File: src/rtl/move_ctrl_if.sv
// Signal bundle between the tic-tac-toe move controller and its neighbours:
// raw player inputs in, board/turn/result state out to the renderer.
`timescale 1ns/1ps
interface move_ctrl_if;
    logic        button;
    logic [8:0]  switches;
    logic [17:0] board;
    logic        turn;
    logic [8:0]  change;
    logic        illegal;
    logic [1:0]  winner;
    logic [7:0]  win_line;
    logic        game_over;

    modport master (
        output button, switches,
        input  board, turn, change, illegal, winner, win_line, game_over
    );

    modport slave (
        input  button, switches,
        output board, turn, change, illegal, winner, win_line, game_over
    );
endinterface

File: src/rtl/move_ctrl.sv
// Turn and move controller for the tic-tac-toe VGA game: synchronises and
// debounces the player inputs, owns the board and detects wins and draws.
`timescale 1ns/1ps
module move_ctrl #(
    parameter int DEBOUNCE_CYCLES = 250000,
    parameter int CNT_W           = 18
) (
    input  logic       clk,
    input  logic       rst,
    move_ctrl_if.slave bus
);
    typedef enum logic [1:0] {
        ST_PLAY = 2'd0,
        ST_EVAL = 2'd1,
        ST_OVER = 2'd2
    } state_e;

    localparam logic [CNT_W-1:0] CNT_LAST = CNT_W'(DEBOUNCE_CYCLES - 1);
    localparam logic [CNT_W-1:0] CNT_ONE  = CNT_W'(1);

    // Three cell indices per line: rows, then columns, then both diagonals.
    localparam int LINE_TBL [0:23] = '{0, 1, 2,  3, 4, 5,  6, 7, 8,
                                       0, 3, 6,  1, 4, 7,  2, 5, 8,
                                       0, 4, 8,  2, 4, 6};

    function automatic logic [17:0] sel_mask(input logic [8:0] sel);
        logic [17:0] m;
        m = 18'h00000;
        for (int i = 0; i < 9; i++) begin
            m[2*i +: 2] = {sel[i], sel[i]};
        end
        return m;
    endfunction

    function automatic logic line_won(input logic [17:0] b, input int line);
        logic [1:0] c0;
        logic [1:0] c1;
        logic [1:0] c2;
        c0 = b[2*LINE_TBL[3*line]     +: 2];
        c1 = b[2*LINE_TBL[3*line + 1] +: 2];
        c2 = b[2*LINE_TBL[3*line + 2] +: 2];
        return (c0 != 2'b00) && (c0 == c1) && (c0 == c2);
    endfunction

    logic             btn_meta_q, btn_sync_q;
    logic [8:0]       sw_meta_q, sw_sync_q;
    logic [CNT_W-1:0] cnt_q, cnt_d;
    logic             stable_q, stable_d;
    logic             stable_prev_q;
    logic             press_q;

    state_e           state_q, state_d;
    logic [17:0]      board_q, board_d;
    logic             turn_q, turn_d;
    logic [8:0]       change_q, change_d;
    logic             illegal_q, illegal_d;
    logic [1:0]       winner_q, winner_d;
    logic [7:0]       win_line_q, win_line_d;
    logic             game_over_q, game_over_d;

    logic             sel_valid_s;
    logic [17:0]      sel_mask_s;
    logic             occupied_s;
    logic [1:0]       mark_s;
    logic [7:0]       win_line_s;
    logic [1:0]       win_mark_s;
    logic             board_full_s;

    // Two-flop synchronisers for the asynchronous button and switches.
    always_ff @(posedge clk) begin
        if (!rst) begin
            btn_meta_q <= 1'b0;
            btn_sync_q <= 1'b0;
            sw_meta_q  <= 9'h000;
            sw_sync_q  <= 9'h000;
        end else begin
            btn_meta_q <= bus.button;
            btn_sync_q <= btn_meta_q;
            sw_meta_q  <= bus.switches;
            sw_sync_q  <= sw_meta_q;
        end
    end

    // Debounce: a level change is accepted only after DEBOUNCE_CYCLES stable samples.
    always_comb begin
        cnt_d    = cnt_q;
        stable_d = stable_q;
        if (btn_sync_q != stable_q) begin
            if (cnt_q == CNT_LAST) begin
                stable_d = btn_sync_q;
                cnt_d    = {CNT_W{1'b0}};
            end else begin
                cnt_d    = cnt_q + CNT_ONE;
            end
        end else begin
            cnt_d = {CNT_W{1'b0}};
        end
    end

    // Debounce state; the press pulse is registered off the accepted 0->1 edge.
    always_ff @(posedge clk) begin
        if (!rst) begin
            cnt_q         <= {CNT_W{1'b0}};
            stable_q      <= 1'b0;
            stable_prev_q <= 1'b0;
            press_q       <= 1'b0;
        end else begin
            cnt_q         <= cnt_d;
            stable_q      <= stable_d;
            stable_prev_q <= stable_q;
            press_q       <= stable_q & ~stable_prev_q;
        end
    end

    // Exactly one switch up means a valid selection.
    assign sel_valid_s = (sw_sync_q != 9'h000) && ((sw_sync_q & (sw_sync_q - 9'h001)) == 9'h000);
    assign sel_mask_s  = sel_mask(sw_sync_q);
    assign occupied_s  = |(board_q & sel_mask_s);
    assign mark_s      = turn_q ? 2'b10 : 2'b01;

    // Line and full-board detection on the current board.
    always_comb begin
        win_line_s   = 8'h00;
        win_mark_s   = 2'b00;
        board_full_s = 1'b1;
        for (int l = 0; l < 8; l++) begin
            if (line_won(board_q, l)) begin
                win_line_s[l] = 1'b1;
                win_mark_s    = board_q[2*LINE_TBL[3*l] +: 2];
            end else begin
                win_line_s[l] = 1'b0;
            end
        end
        for (int c = 0; c < 9; c++) begin
            board_full_s = board_full_s & (board_q[2*c +: 2] != 2'b00);
        end
    end

    // Game FSM next-state and registered-output next values.
    always_comb begin
        state_d     = state_q;
        board_d     = board_q;
        turn_d      = turn_q;
        change_d    = 9'h000;
        illegal_d   = 1'b0;
        winner_d    = winner_q;
        win_line_d  = win_line_q;
        game_over_d = game_over_q;
        case (state_q)
            ST_PLAY: begin
                if (press_q) begin
                    if (sel_valid_s && !occupied_s) begin
                        board_d  = board_q | (sel_mask_s & {9{mark_s}});
                        change_d = sw_sync_q;
                        turn_d   = ~turn_q;
                        state_d  = ST_EVAL;
                    end else begin
                        illegal_d = 1'b1;
                    end
                end else begin
                    state_d = ST_PLAY;
                end
            end
            ST_EVAL: begin
                // A win is checked first so a last-cell win never reads as a draw.
                if (win_line_s != 8'h00) begin
                    winner_d    = win_mark_s;
                    win_line_d  = win_line_s;
                    game_over_d = 1'b1;
                    state_d     = ST_OVER;
                end else if (board_full_s) begin
                    winner_d    = 2'b11;
                    win_line_d  = 8'h00;
                    game_over_d = 1'b1;
                    state_d     = ST_OVER;
                end else begin
                    state_d = ST_PLAY;
                end
            end
            ST_OVER: begin
                if (press_q) begin
                    board_d     = 18'h00000;
                    turn_d      = 1'b0;
                    winner_d    = 2'b00;
                    win_line_d  = 8'h00;
                    game_over_d = 1'b0;
                    state_d     = ST_PLAY;
                end else begin
                    state_d = ST_OVER;
                end
            end
            default: begin
                state_d = ST_PLAY;
            end
        endcase
    end

    // Game state and output registers.
    always_ff @(posedge clk) begin
        if (!rst) begin
            state_q     <= ST_PLAY;
            board_q     <= 18'h00000;
            turn_q      <= 1'b0;
            change_q    <= 9'h000;
            illegal_q   <= 1'b0;
            winner_q    <= 2'b00;
            win_line_q  <= 8'h00;
            game_over_q <= 1'b0;
        end else begin
            state_q     <= state_d;
            board_q     <= board_d;
            turn_q      <= turn_d;
            change_q    <= change_d;
            illegal_q   <= illegal_d;
            winner_q    <= winner_d;
            win_line_q  <= win_line_d;
            game_over_q <= game_over_d;
        end
    end

    assign bus.board     = board_q;
    assign bus.turn      = turn_q;
    assign bus.change    = change_q;
    assign bus.illegal   = illegal_q;
    assign bus.winner    = winner_q;
    assign bus.win_line  = win_line_q;
    assign bus.game_over = game_over_q;
endmodule

File: src/flat_wrapper.sv
// flat-port wrapper written by rule: the top's interface ports become plain ports
module move_ctrl_flat 
#(
    parameter int DEBOUNCE_CYCLES = 250000,
    parameter int CNT_W           = 18
)
  (clk, rst, bus_button, bus_switches, bus_board, bus_turn, bus_change, bus_illegal, bus_winner, bus_win_line, bus_game_over);
  move_ctrl_if bus_i ();
  input  logic clk;
  input  logic rst;
  input wire logic [$bits(bus_i.button)-1:0] bus_button;
  input wire logic [$bits(bus_i.switches)-1:0] bus_switches;
  output wire logic [$bits(bus_i.board)-1:0] bus_board;
  output wire logic [$bits(bus_i.turn)-1:0] bus_turn;
  output wire logic [$bits(bus_i.change)-1:0] bus_change;
  output wire logic [$bits(bus_i.illegal)-1:0] bus_illegal;
  output wire logic [$bits(bus_i.winner)-1:0] bus_winner;
  output wire logic [$bits(bus_i.win_line)-1:0] bus_win_line;
  output wire logic [$bits(bus_i.game_over)-1:0] bus_game_over;
  assign bus_i.button = bus_button;
  assign bus_i.switches = bus_switches;
  assign bus_board = bus_i.board;
  assign bus_turn = bus_i.turn;
  assign bus_change = bus_i.change;
  assign bus_illegal = bus_i.illegal;
  assign bus_winner = bus_i.winner;
  assign bus_win_line = bus_i.win_line;
  assign bus_game_over = bus_i.game_over;
  move_ctrl #(.DEBOUNCE_CYCLES(DEBOUNCE_CYCLES), .CNT_W(CNT_W)) u_core (.clk(clk), .rst(rst), .bus(bus_i));
endmodule
File: config.mk
export PLATFORM = asap7
export DESIGN_NAME = move_ctrl_flat
export DESIGN_NICKNAME = d
export VERILOG_FILES = /design/src/rtl/move_ctrl_if.sv /design/src/rtl/move_ctrl.sv /design/src/flat_wrapper.sv
export SDC_FILE = /design/constraint.sdc
export NUM_CORES = 1
export LEC_CHECK = 0
export ABC_AREA = 1
export BUFFER_PORTS_ARGS = -buffer_cell BUFx2_ASAP7_75t_R
export CORE_ASPECT_RATIO = 0.6
export CORE_MARGIN = 1
export CORE_UTILIZATION = 55
export CORNER = TC
export DETAILED_ROUTE_END_ITERATION = 16
export HOLD_SLACK_MARGIN = 8.0
export PLACE_DENSITY = 0.77
export SLEW_MARGIN = 20
export SYNTH_ARGS = -nofsm -noshare
export SYNTH_HDL_FRONTEND = slang
export SYNTH_SLANG_ARGS = --single-unit
File: constraint.sdc
# times in ps, capacitances in fF
create_clock -name clk -period 505 [get_ports clk]
set_clock_uncertainty 20 [all_clocks]
set_input_delay 50.5 -clock clk [delete_from_list [all_inputs] [get_ports clk]]
set_output_delay 50.5 -clock clk [all_outputs]
set_load 1 [all_outputs]
==> results of run 1 <==
## repair_timing
item	in CTS	in global routing
endpoints found under the hold margin	10	5
gates resized for setup	0	0
hold buffers	20	5
setup buffers	0	0
## metal layers
metal	global-route usage [%]	wire, µm	vias to the layer above
M4	3.01	125	40
M3	16.8	553	238
M2	22.2	509	2387
M1	-	-	1817
M6	0	0	0
M7	0	0	-
M5	2.04	33	0
## flip-flops by register name (all words and copies together) (netlist names)
signal	count
u_core.stable_q	1
u_core.btn_sync_q	1
u_core.bus.illegal	1
u_core.press_q	1
u_core.bus.board	18
u_core.bus.win_line	8
u_core.bus.winner	2
u_core.bus.change	9
u_core.stable_prev_q	1
u_core.cnt_q	18
u_core.state_q	2
u_core.sw_sync_q	9
u_core.bus.game_over	1
u_core.sw_meta_q	9
u_core.bus.turn	1
u_core.btn_meta_q	1
## power groups by stage
| stage | logic [mW] | clock network [mW] | registers (mW) |
|---|---|---|---|
| final | 0.0178 | 0.142 | 0.197 |
| after global routing | 0.0188 | 0.151 | 0.197 |
| after CTS | 0.0172 | 0.143 | 0.197 |
| after detailed placement | 0.0145 | 0 | 0.206 |
| after global placement | 0.0144 | 0 | 0.206 |
| after floorplan | 0.0141 | 0 | 0.204 |
## stage by stage
step           std cells  utilization [%]  setup slack [ps]
2_1_floorplan        543                -               165
3_5_place_dp         623             58.1              97.0
4_1_cts              659             61.5              92.4
6_report             664             61.8              87.9
5_1_grt              664             61.8              75.3
3_3_place_gp         623             58.1               100
## layout by cell type (no fill, tap or decap), types with 10 or more instances in the layout
cell and n:
AO21x1_ASAP7_75t_R 13, OAI21x1_ASAP7_75t_R 48, OAI22x1_ASAP7_75t_R 10, AND2x2_ASAP7_75t_R 23, BUFx2_ASAP7_75t_R 76, INVx1_ASAP7_75t_R 70, DFFHQNx1_ASAP7_75t_R 83, NOR2x1_ASAP7_75t_R 73
AOI21x1_ASAP7_75t_R 35, NAND2x1_ASAP7_75t_R 39, AND3x1_ASAP7_75t_R 35
## logic make-up (layout without fill, tap and decap cells)
kind of cell	count (synthesis)	count (layout)	synth area share, %
AND/OR/NAND/NOR	213	213	30.5
buffers and inverters	126	185	13.0
AO/OA/AOI/OAI	119	119	20.4
flip-flops	83	83	35.6
adder cells (fa/ha/maj)	1	1	0.193
XOR/XNOR	1	1	0.236
## cell usage after synthesis, drive strengths merged
master,n,share of area [%]
BUF,37,6.3
MAJ,1,0.19
XOR2,1,0.24
OR4,2,0.30
AND3,35,4.5
OA211,3,0.52
OR2,3,0.39
AO21,13,1.7
DFFHQN,83,36
AOI21,35,6.0
NAND3,6,1.6
OAI21,48,8.2
OR3,5,0.64
INV,89,6.7
AOI22,4,0.86
AND5,3,0.52
AND2,26,3.6
AND4,1,0.15
OA21,5,0.75
NOR2,82,11
NOR3,5,1.2
OA22,1,0.21
OAI22,10,2.1
NAND2,45,6.3
## worst max-delay path by stage
stage                                               end  slack [ps]  cells after the start
floorplan             u_core.bus.winner[0]$_SDFFE_PN0P_         165                     12
global placement      u_core.bus.winner[0]$_SDFFE_PN0P_         100                     11
detailed placement  u_core.bus.win_line[3]$_SDFFE_PN0P_          97                     11
CTS                 u_core.bus.win_line[7]$_SDFFE_PN0P_          92                     11
global route        u_core.bus.win_line[7]$_SDFFE_PN0P_          75                     11
finish              u_core.bus.win_line[7]$_SDFFE_PN0P_          88                     11
## worst max-delay path, delay by kind of cell, from the launching register on
family          cells  cell delay [ps]
compound gates      3               78
buf+inv             1               22
flops               1              120
simple gates        7              165
## final cells by class
cell class	count	share of cell area (%)
Inverter	89	6.12
Sequential cell	83	32.7
Multi-Input combinational cell	334	47.1
Clock buffer	10	1.83
Clock inverter	6	1.77
Tap cell	62	2.44
Timing Repair Buffer	80	8.03
==> impl_metrics.yaml, run 1 <==
run_status:
  run_status: "finished, final reports clean"
routing:
  ant_nets: 0
  drcViolationCount: 0
  detail_route.wl_per_cell_um: 1.84
  route.detailed.vias_per_inst: 6.75
  postRouteWirelength_mm: 1.22
  via_count: 4482
  initialDrtViolationCount: 115
  drt-pass1-iter-count: 3
floorplan:
  core.rowCount: 31
  io_pins: 52
  dieHeight_um: 10.6
  initial_core_util_pct: 56.7
  fp.dieW_um: 16.3
  die_area_um2: 173
  floorplan.core_area_um2: 120
timing:
  finalSetupTns_ps: 0
  finalMaxSlewViolations: 0
  fin_worst_hold_slack_ps: 13.3
  period_share_pct: 82.6
  worst-slew-pin-transition_ps: 155
  fmax_mhz: 2400
  timing.max_slew.rel_slack_pct: 51.5
  finalHoldViolCount: 0
  final_period_minus_worst_setup_slack_ps: 417
  unrepaired_setup_endpoints_after_global_routing: "false"
  final-setup-viol-count: 0
finish:
  final.fill_count: 620
  antenna_cells: 0
  finish.net_count: 609
  area_taken_by_flip_flops_and_latches_um2: 24.2
  design_area_um2: 74.1
  post_route_cells_drive_above_1_share_pct: 28.4
  area_overhead_of_the_layout_relative_to_synthesis_pct: 9.06
  multi_input_comb_area_um2: 34.9
global_route:
  first_global_vias: 4290
  gr-total-overflow: 0
  first_pass_grt_wire_length_mm: 2.01
  groute.usage.overall_pct: 9.04
  grt_max_degree: 28
setup_path:
  worst_ep_arrival_time_ps: 457
  crit_path_launch_type: "flip-flop"
  critPathCaptureType: "flip-flop"
  criticalPathCategory: "flip-flop to flip-flop"
  timing.reg2reg.worst_path_depth: 11
  required_ps: 545
  worstReg2RegEnd: "u_core.bus.win_line[7]$_SDFFE_PN0P_"
  crit_path_cell_trace: "NOR2x2 -> NOR2x2 -> NOR2x1 -> NAND2x2 -> OAI21x1 -> NOR2x2 -> NAND2x2 -> OAI21x1 -> NOR2x2 -> INVx5 -> OAI22x1"
  crit_path_frequent_cell: "NOR2x2_ASAP7_75t_R"
  critPathMaxStageDelay_ps: 120
  ff2ff_setup_slack_ps: 88
  worst_r2r_startpoint: "u_core.bus.board[0]$_SDFFE_PN0P_"
  crit_path_max_delay_cell_type: "DFFHQNx1_ASAP7_75t_R"
  critical_path_peak_fanout: 12
  critical_path_start: "u_core.bus.board[0]$_SDFFE_PN0P_"
place:
  dpl.hpwl_um: 958
  place_area_um2: 69.6
  place.gp.congestion: 0.569
  buffer_ports.inserted: 51
power_and_ir_drop:
  power.density_cell_area_nw_per_um2: 4820
  power.share.clock_pct: 39.7
  power.leakage_nw: 71.3
  p_int_mw: 0.264
  p_comb_share_pct: 5.0
  vdd.ir_drop.worst_mv: 2.05
  total_power_draw_mw: 0.357
  power_switching_share_pct: 26.1
  power_frac_seq_pct: 55.3
  p_switching_mw: 0.0932
hold_path:
  worstHoldPathType: "input pin to flip-flop"
  timing.hold.worst_endpoint: "u_core.btn_meta_q$_SDFF_PN0_"
  hold_path_depth: 4
  min-delay-start: "bus_button"
clocking:
  worst_skew_pair.late_latency_ps: 67
  clk_path_buf_depth: 2
  cts_inserted_buffers: 9
  htreeDepth: 3
  cts.reportedPaths.clkPinSlew_ps: 29
  clkSinkCount: 83
  root_buffer: "BUFx4_ASAP7_75t_R"
  cts_tree: "done"
synth:
  synthDistinctLibCells: 37
  postSynthRegisterBits: 83
  ys.warnings.count: 1
  post_syn_instances: 543
  syn_nets: 555
  synthesis.area_um2: 67.9
  average_cell_area_after_synthesis_um2: 0.125
  synth-seq-area-share_pct: 35.6
flow_run:
  max_cap_viol_count: 0
Power figures use the tool's default switching activity.
==> inputs of run 2 (changes only) <==
--- a/config.mk
+++ b/config.mk
@@ -5,7 +5,7 @@
 export SDC_FILE = /design/constraint.sdc
 export NUM_CORES = 1
 export LEC_CHECK = 0
-export ABC_AREA = 1
+export ABC_AREA = 0
 export BUFFER_PORTS_ARGS = -buffer_cell BUFx2_ASAP7_75t_R
 export CORE_ASPECT_RATIO = 0.6
 export CORE_MARGIN = 1
@@ -13,7 +13,7 @@
 export CORNER = TC
 export DETAILED_ROUTE_END_ITERATION = 16
 export HOLD_SLACK_MARGIN = 8.0
-export PLACE_DENSITY = 0.77
+export PLACE_DENSITY = 0.78
 export SLEW_MARGIN = 20
 export SYNTH_ARGS = -nofsm -noshare
 export SYNTH_HDL_FRONTEND = slang
==> constraint.sdc (replaced) <==
# times in ps, capacitances in fF
create_clock -name clk -period 400 [get_ports clk]
set_clock_uncertainty 20 [all_clocks]
set_input_delay 40 -clock clk [delete_from_list [all_inputs] [get_ports clk]]
set_output_delay 40 -clock clk [all_outputs]
set_load 1 [all_outputs]
==> run 2 against run 1 <==
Total power grew 28%; fmax rose by 10%; clock power grew 32%; worst setup slack worse by 67 ps; synthesized cell count fell by 21%; critical path type unchanged; largest cell class unchanged.
==> impl_metrics.yaml, run 2 <==
setup_path:
  crit_path_frequent_cell: "OR5x1_ASAP7_75t_R"
  critPathMaxStageDelay_ps: 71
  crit_family: "simple AND/OR/NAND/NOR gates"
  timing.reg2reg.worst_path_depth: 7
  required_ps: 432
  critPathCaptureType: "flip-flop"
  worst_ep_arrival_time_ps: 411
  worstPathBufferInverterCount: 0
  crit_path_max_delay_cell_type: "DFFHQNx1_ASAP7_75t_R"
  critical_path_peak_fanout: 5
  worstReg2RegEnd: "u_core.cnt_q[16]$_SDFF_PP0_"
  crit_path_launch_type: "flip-flop"
  criticalPathCategory: "flip-flop to flip-flop"
  crit_path_cell_trace: "OR5x1 -> OR5x1 -> OR5x1 -> OR3x1 -> OR2x2 -> NAND2x1 -> AND3x1"
  ff2ff_setup_slack_ps: 21
  worst_r2r_startpoint: "u_core.cnt_q[0]$_SDFF_PP0_"
synth:
  synth_async_sr_flop_share_pct: 0
  yosysTopAreaCellShare_pct: 43.7
  synthTopCellsByArea: "DFFHQNx1_ASAP7_75t_R (44%), NOR2x1_ASAP7_75t_R (6.2%), OA21x2_ASAP7_75t_R (5.7%)"
  synth_top_flop_cell: "DFFHQNx1_ASAP7_75t_R"
  average_cell_area_after_synthesis_um2: 0.130
  synth-seq-area-share_pct: 43.7
  synthDominantAreaCellType: "DFFHQNx1_ASAP7_75t_R"
  post_syn_instances: 427
  synth_common_cells: "DFFHQNx1_ASAP7_75t_R (83), INVx1_ASAP7_75t_R (53), NOR2x1_ASAP7_75t_R (39), OA21x2_ASAP7_75t_R (31)"
  synthesis.area_um2: 55.4
  most_numerous_cell_in_the_yosys_netlist: "DFFHQNx1_ASAP7_75t_R"
  synthDistinctLibCells: 28
  ys.warnings.count: 1
  postSynthRegisterBits: 83
  syn_nets: 439
routing:
  route.detailed.vias_per_inst: 7.20
  initialDrtViolationCount: 92
  routedLengthm2_um: 476
  ant_nets: 0
  via_count: 4159
  m3WireLength_um: 459
  postRouteWirelength_mm: 1.14
  drt-pass1-iter-count: 4
  detail_route.wl_per_cell_um: 1.98
  drcViolationCount: 0
  wl_m4_um: 171
floorplan:
  core.rowCount: 28
  floorplan.core_area_um2: 97.6
  fp.dieW_um: 15.0
  initial_core_util_pct: 56.8
  die_area_um2: 146
  io_pins: 52
  dieHeight_um: 9.77
power_and_ir_drop:
  vdd.ir_drop.worst_mv: 2.33
  total_power_draw_mw: 0.458
  power.leakage_nw: 65.2
  power.density_cell_area_nw_per_um2: 6990
timing:
  finalHoldViolCount: 0
  period_share_pct: 94.8
  final-setup-viol-count: 0
  worst-slew-pin-transition_ps: 129
  final_period_minus_worst_setup_slack_ps: 379
  unrepaired_setup_endpoints_after_global_routing: "false"
  fmax_mhz: 2640
  finalMaxSlewViolations: 0
  post-route-worst-setup-slack_ps: 20.8
  timing.max_slew.rel_slack_pct: 59.6
  finalSetupTns_ps: 0
finish:
  layout_common_cells: "DFFHQNx1_ASAP7_75t_R (83), BUFx2_ASAP7_75t_R (82), INVx1_ASAP7_75t_R (53), NOR2x1_ASAP7_75t_R (39), OA21x2_ASAP7_75t_R (31)"
  post_route_cells_drive_above_1_share_pct: 37.2
  layout_commonest_cell: "DFFHQNx1_ASAP7_75t_R"
  antenna_cells: 0
  area_overhead_of_the_layout_relative_to_synthesis_pct: 18.2
  finish.net_count: 529
clocking:
  cts_inserted_buffers: 9
  clkSinkCount: 83
  cts.reportedPaths.clkPinSlew_ps: 25
  hold_buffers: 31
  htreeDepth: 3
  clk_path_buf_depth: 2
  cts_tree: "done"
  worst_skew_pair.late_latency_ps: 64
  post_cts_resize_count: 0
  post_cts_repair_setup_buffers: 0
  root_buffer: "BUFx4_ASAP7_75t_R"
global_route:
  grt_max_degree: 22
  groute.usage.overall_pct: 9.68
  gr-total-overflow: 0
  first_global_vias: 3744
  first_pass_grt_wire_length_mm: 1.82
hold_path:
  hold_path_depth: 3
  worstHoldPathType: "input pin to flip-flop"
  min-delay-start: "rst"
  timing.hold.worst_endpoint: "u_core.bus.illegal$_SDFF_PN0_"
run_status:
  run_status: "finished, final reports clean"
place:
  dpl.hpwl_um: 868
  preCtsSetupSlack_ps: 22.4
  buffer_ports.inserted: 51
  place.gp.congestion: 0.614
flow_run:
  max_cap_viol_count: 0
## run 2: changes by cell type after synthesis, sizes merged, moves of 10 or more
cell / previous run / this run
AND4: 1 / 11
OR3: 5 / 24
BUF: 37 / 22
NAND2: 45 / 24
NOR2: 82 / 39
OA21: 5 / 31
OAI21: 48 / 10
AND3: 35 / 25
AOI21: 35 / 0
INV: 89 / 53
## run 2: metrics by stage
step | util (%) | hold WS [ps] | cells | area [µm²]
detailed placement | 62.3 | 29.1 | 531 | 60.8
global route | 67.1 | 17.5 | 578 | 65.5
CTS | 67.1 | 17.2 | 578 | 65.5
finish | 67.1 | 17.6 | 578 | 65.5
floorplan | - | 26.0 | 427 | 55.4
global placement | 62.3 | 29.0 | 531 | 60.8
## run 2: worst min-delay path, cell delays in order
cell and delay, ps:
BUFx2_ASAP7_75t_R 15, BUFx2_ASAP7_75t_R 35, AND3x1_ASAP7_75t_R 25
## run 2: worst max path at each step
stage / startpoint / endpoint / slack [ps] / depth (start not counted)
after global placement: u_core.cnt_q[0]$_SDFF_PP0_ / u_core.cnt_q[16]$_SDFF_PP0_ / 30 / 7
after CTS: u_core.cnt_q[0]$_SDFF_PP0_ / u_core.cnt_q[16]$_SDFF_PP0_ / 23 / 7
after floorplan: u_core.cnt_q[0]$_SDFF_PP0_ / u_core.cnt_q[16]$_SDFF_PP0_ / 11 / 7
after global routing: u_core.cnt_q[0]$_SDFF_PP0_ / u_core.cnt_q[16]$_SDFF_PP0_ / 12 / 7
final: u_core.cnt_q[0]$_SDFF_PP0_ / u_core.cnt_q[16]$_SDFF_PP0_ / 21 / 7
after detailed placement: u_core.cnt_q[0]$_SDFF_PP0_ / u_core.cnt_q[16]$_SDFF_PP0_ / 22 / 7
## run 2: where the power goes
group / internal (mW) / switching (mW) / leakage [nW] / total, mW
clock: 0.0986 / 0.0886 / 2.95 / 0.187
combinational: 0.0118 / 0.0106 / 44.0 / 0.0225
sequential: 0.246 / 0.00212 / 18.3 / 0.248
## run 2: final cells by class
class / instances / area, µm²
well taps: 56 / 1.63
flip-flops and latches: 83 / 24.2
fillers: 480 / 32.1
repair buffers: 101 / 7.64
clock buffers: 14 / 2.00
multi-input cells: 269 / 27.3
clock inverters: 2 / 0.423
inverters: 53 / 2.32
## run 2: cell families after synthesis
logic type / count (synthesis) / synth area share [%]
AOI/OAI and AO/OA: 82 / 16.9
buffers and inverters: 75 / 7.08
xor gates and xnor gates: 4 / 1.16
and+or+nand+nor: 183 / 31.1
DFF: 83 / 43.7
## run 2: per-layer routing
metal	track usage (%)	share of wire (%)
M7	0	0
M6	0	0
M5	2.55	3.2
M4	4.15	15
M3	15.7	40
M2	25.4	42
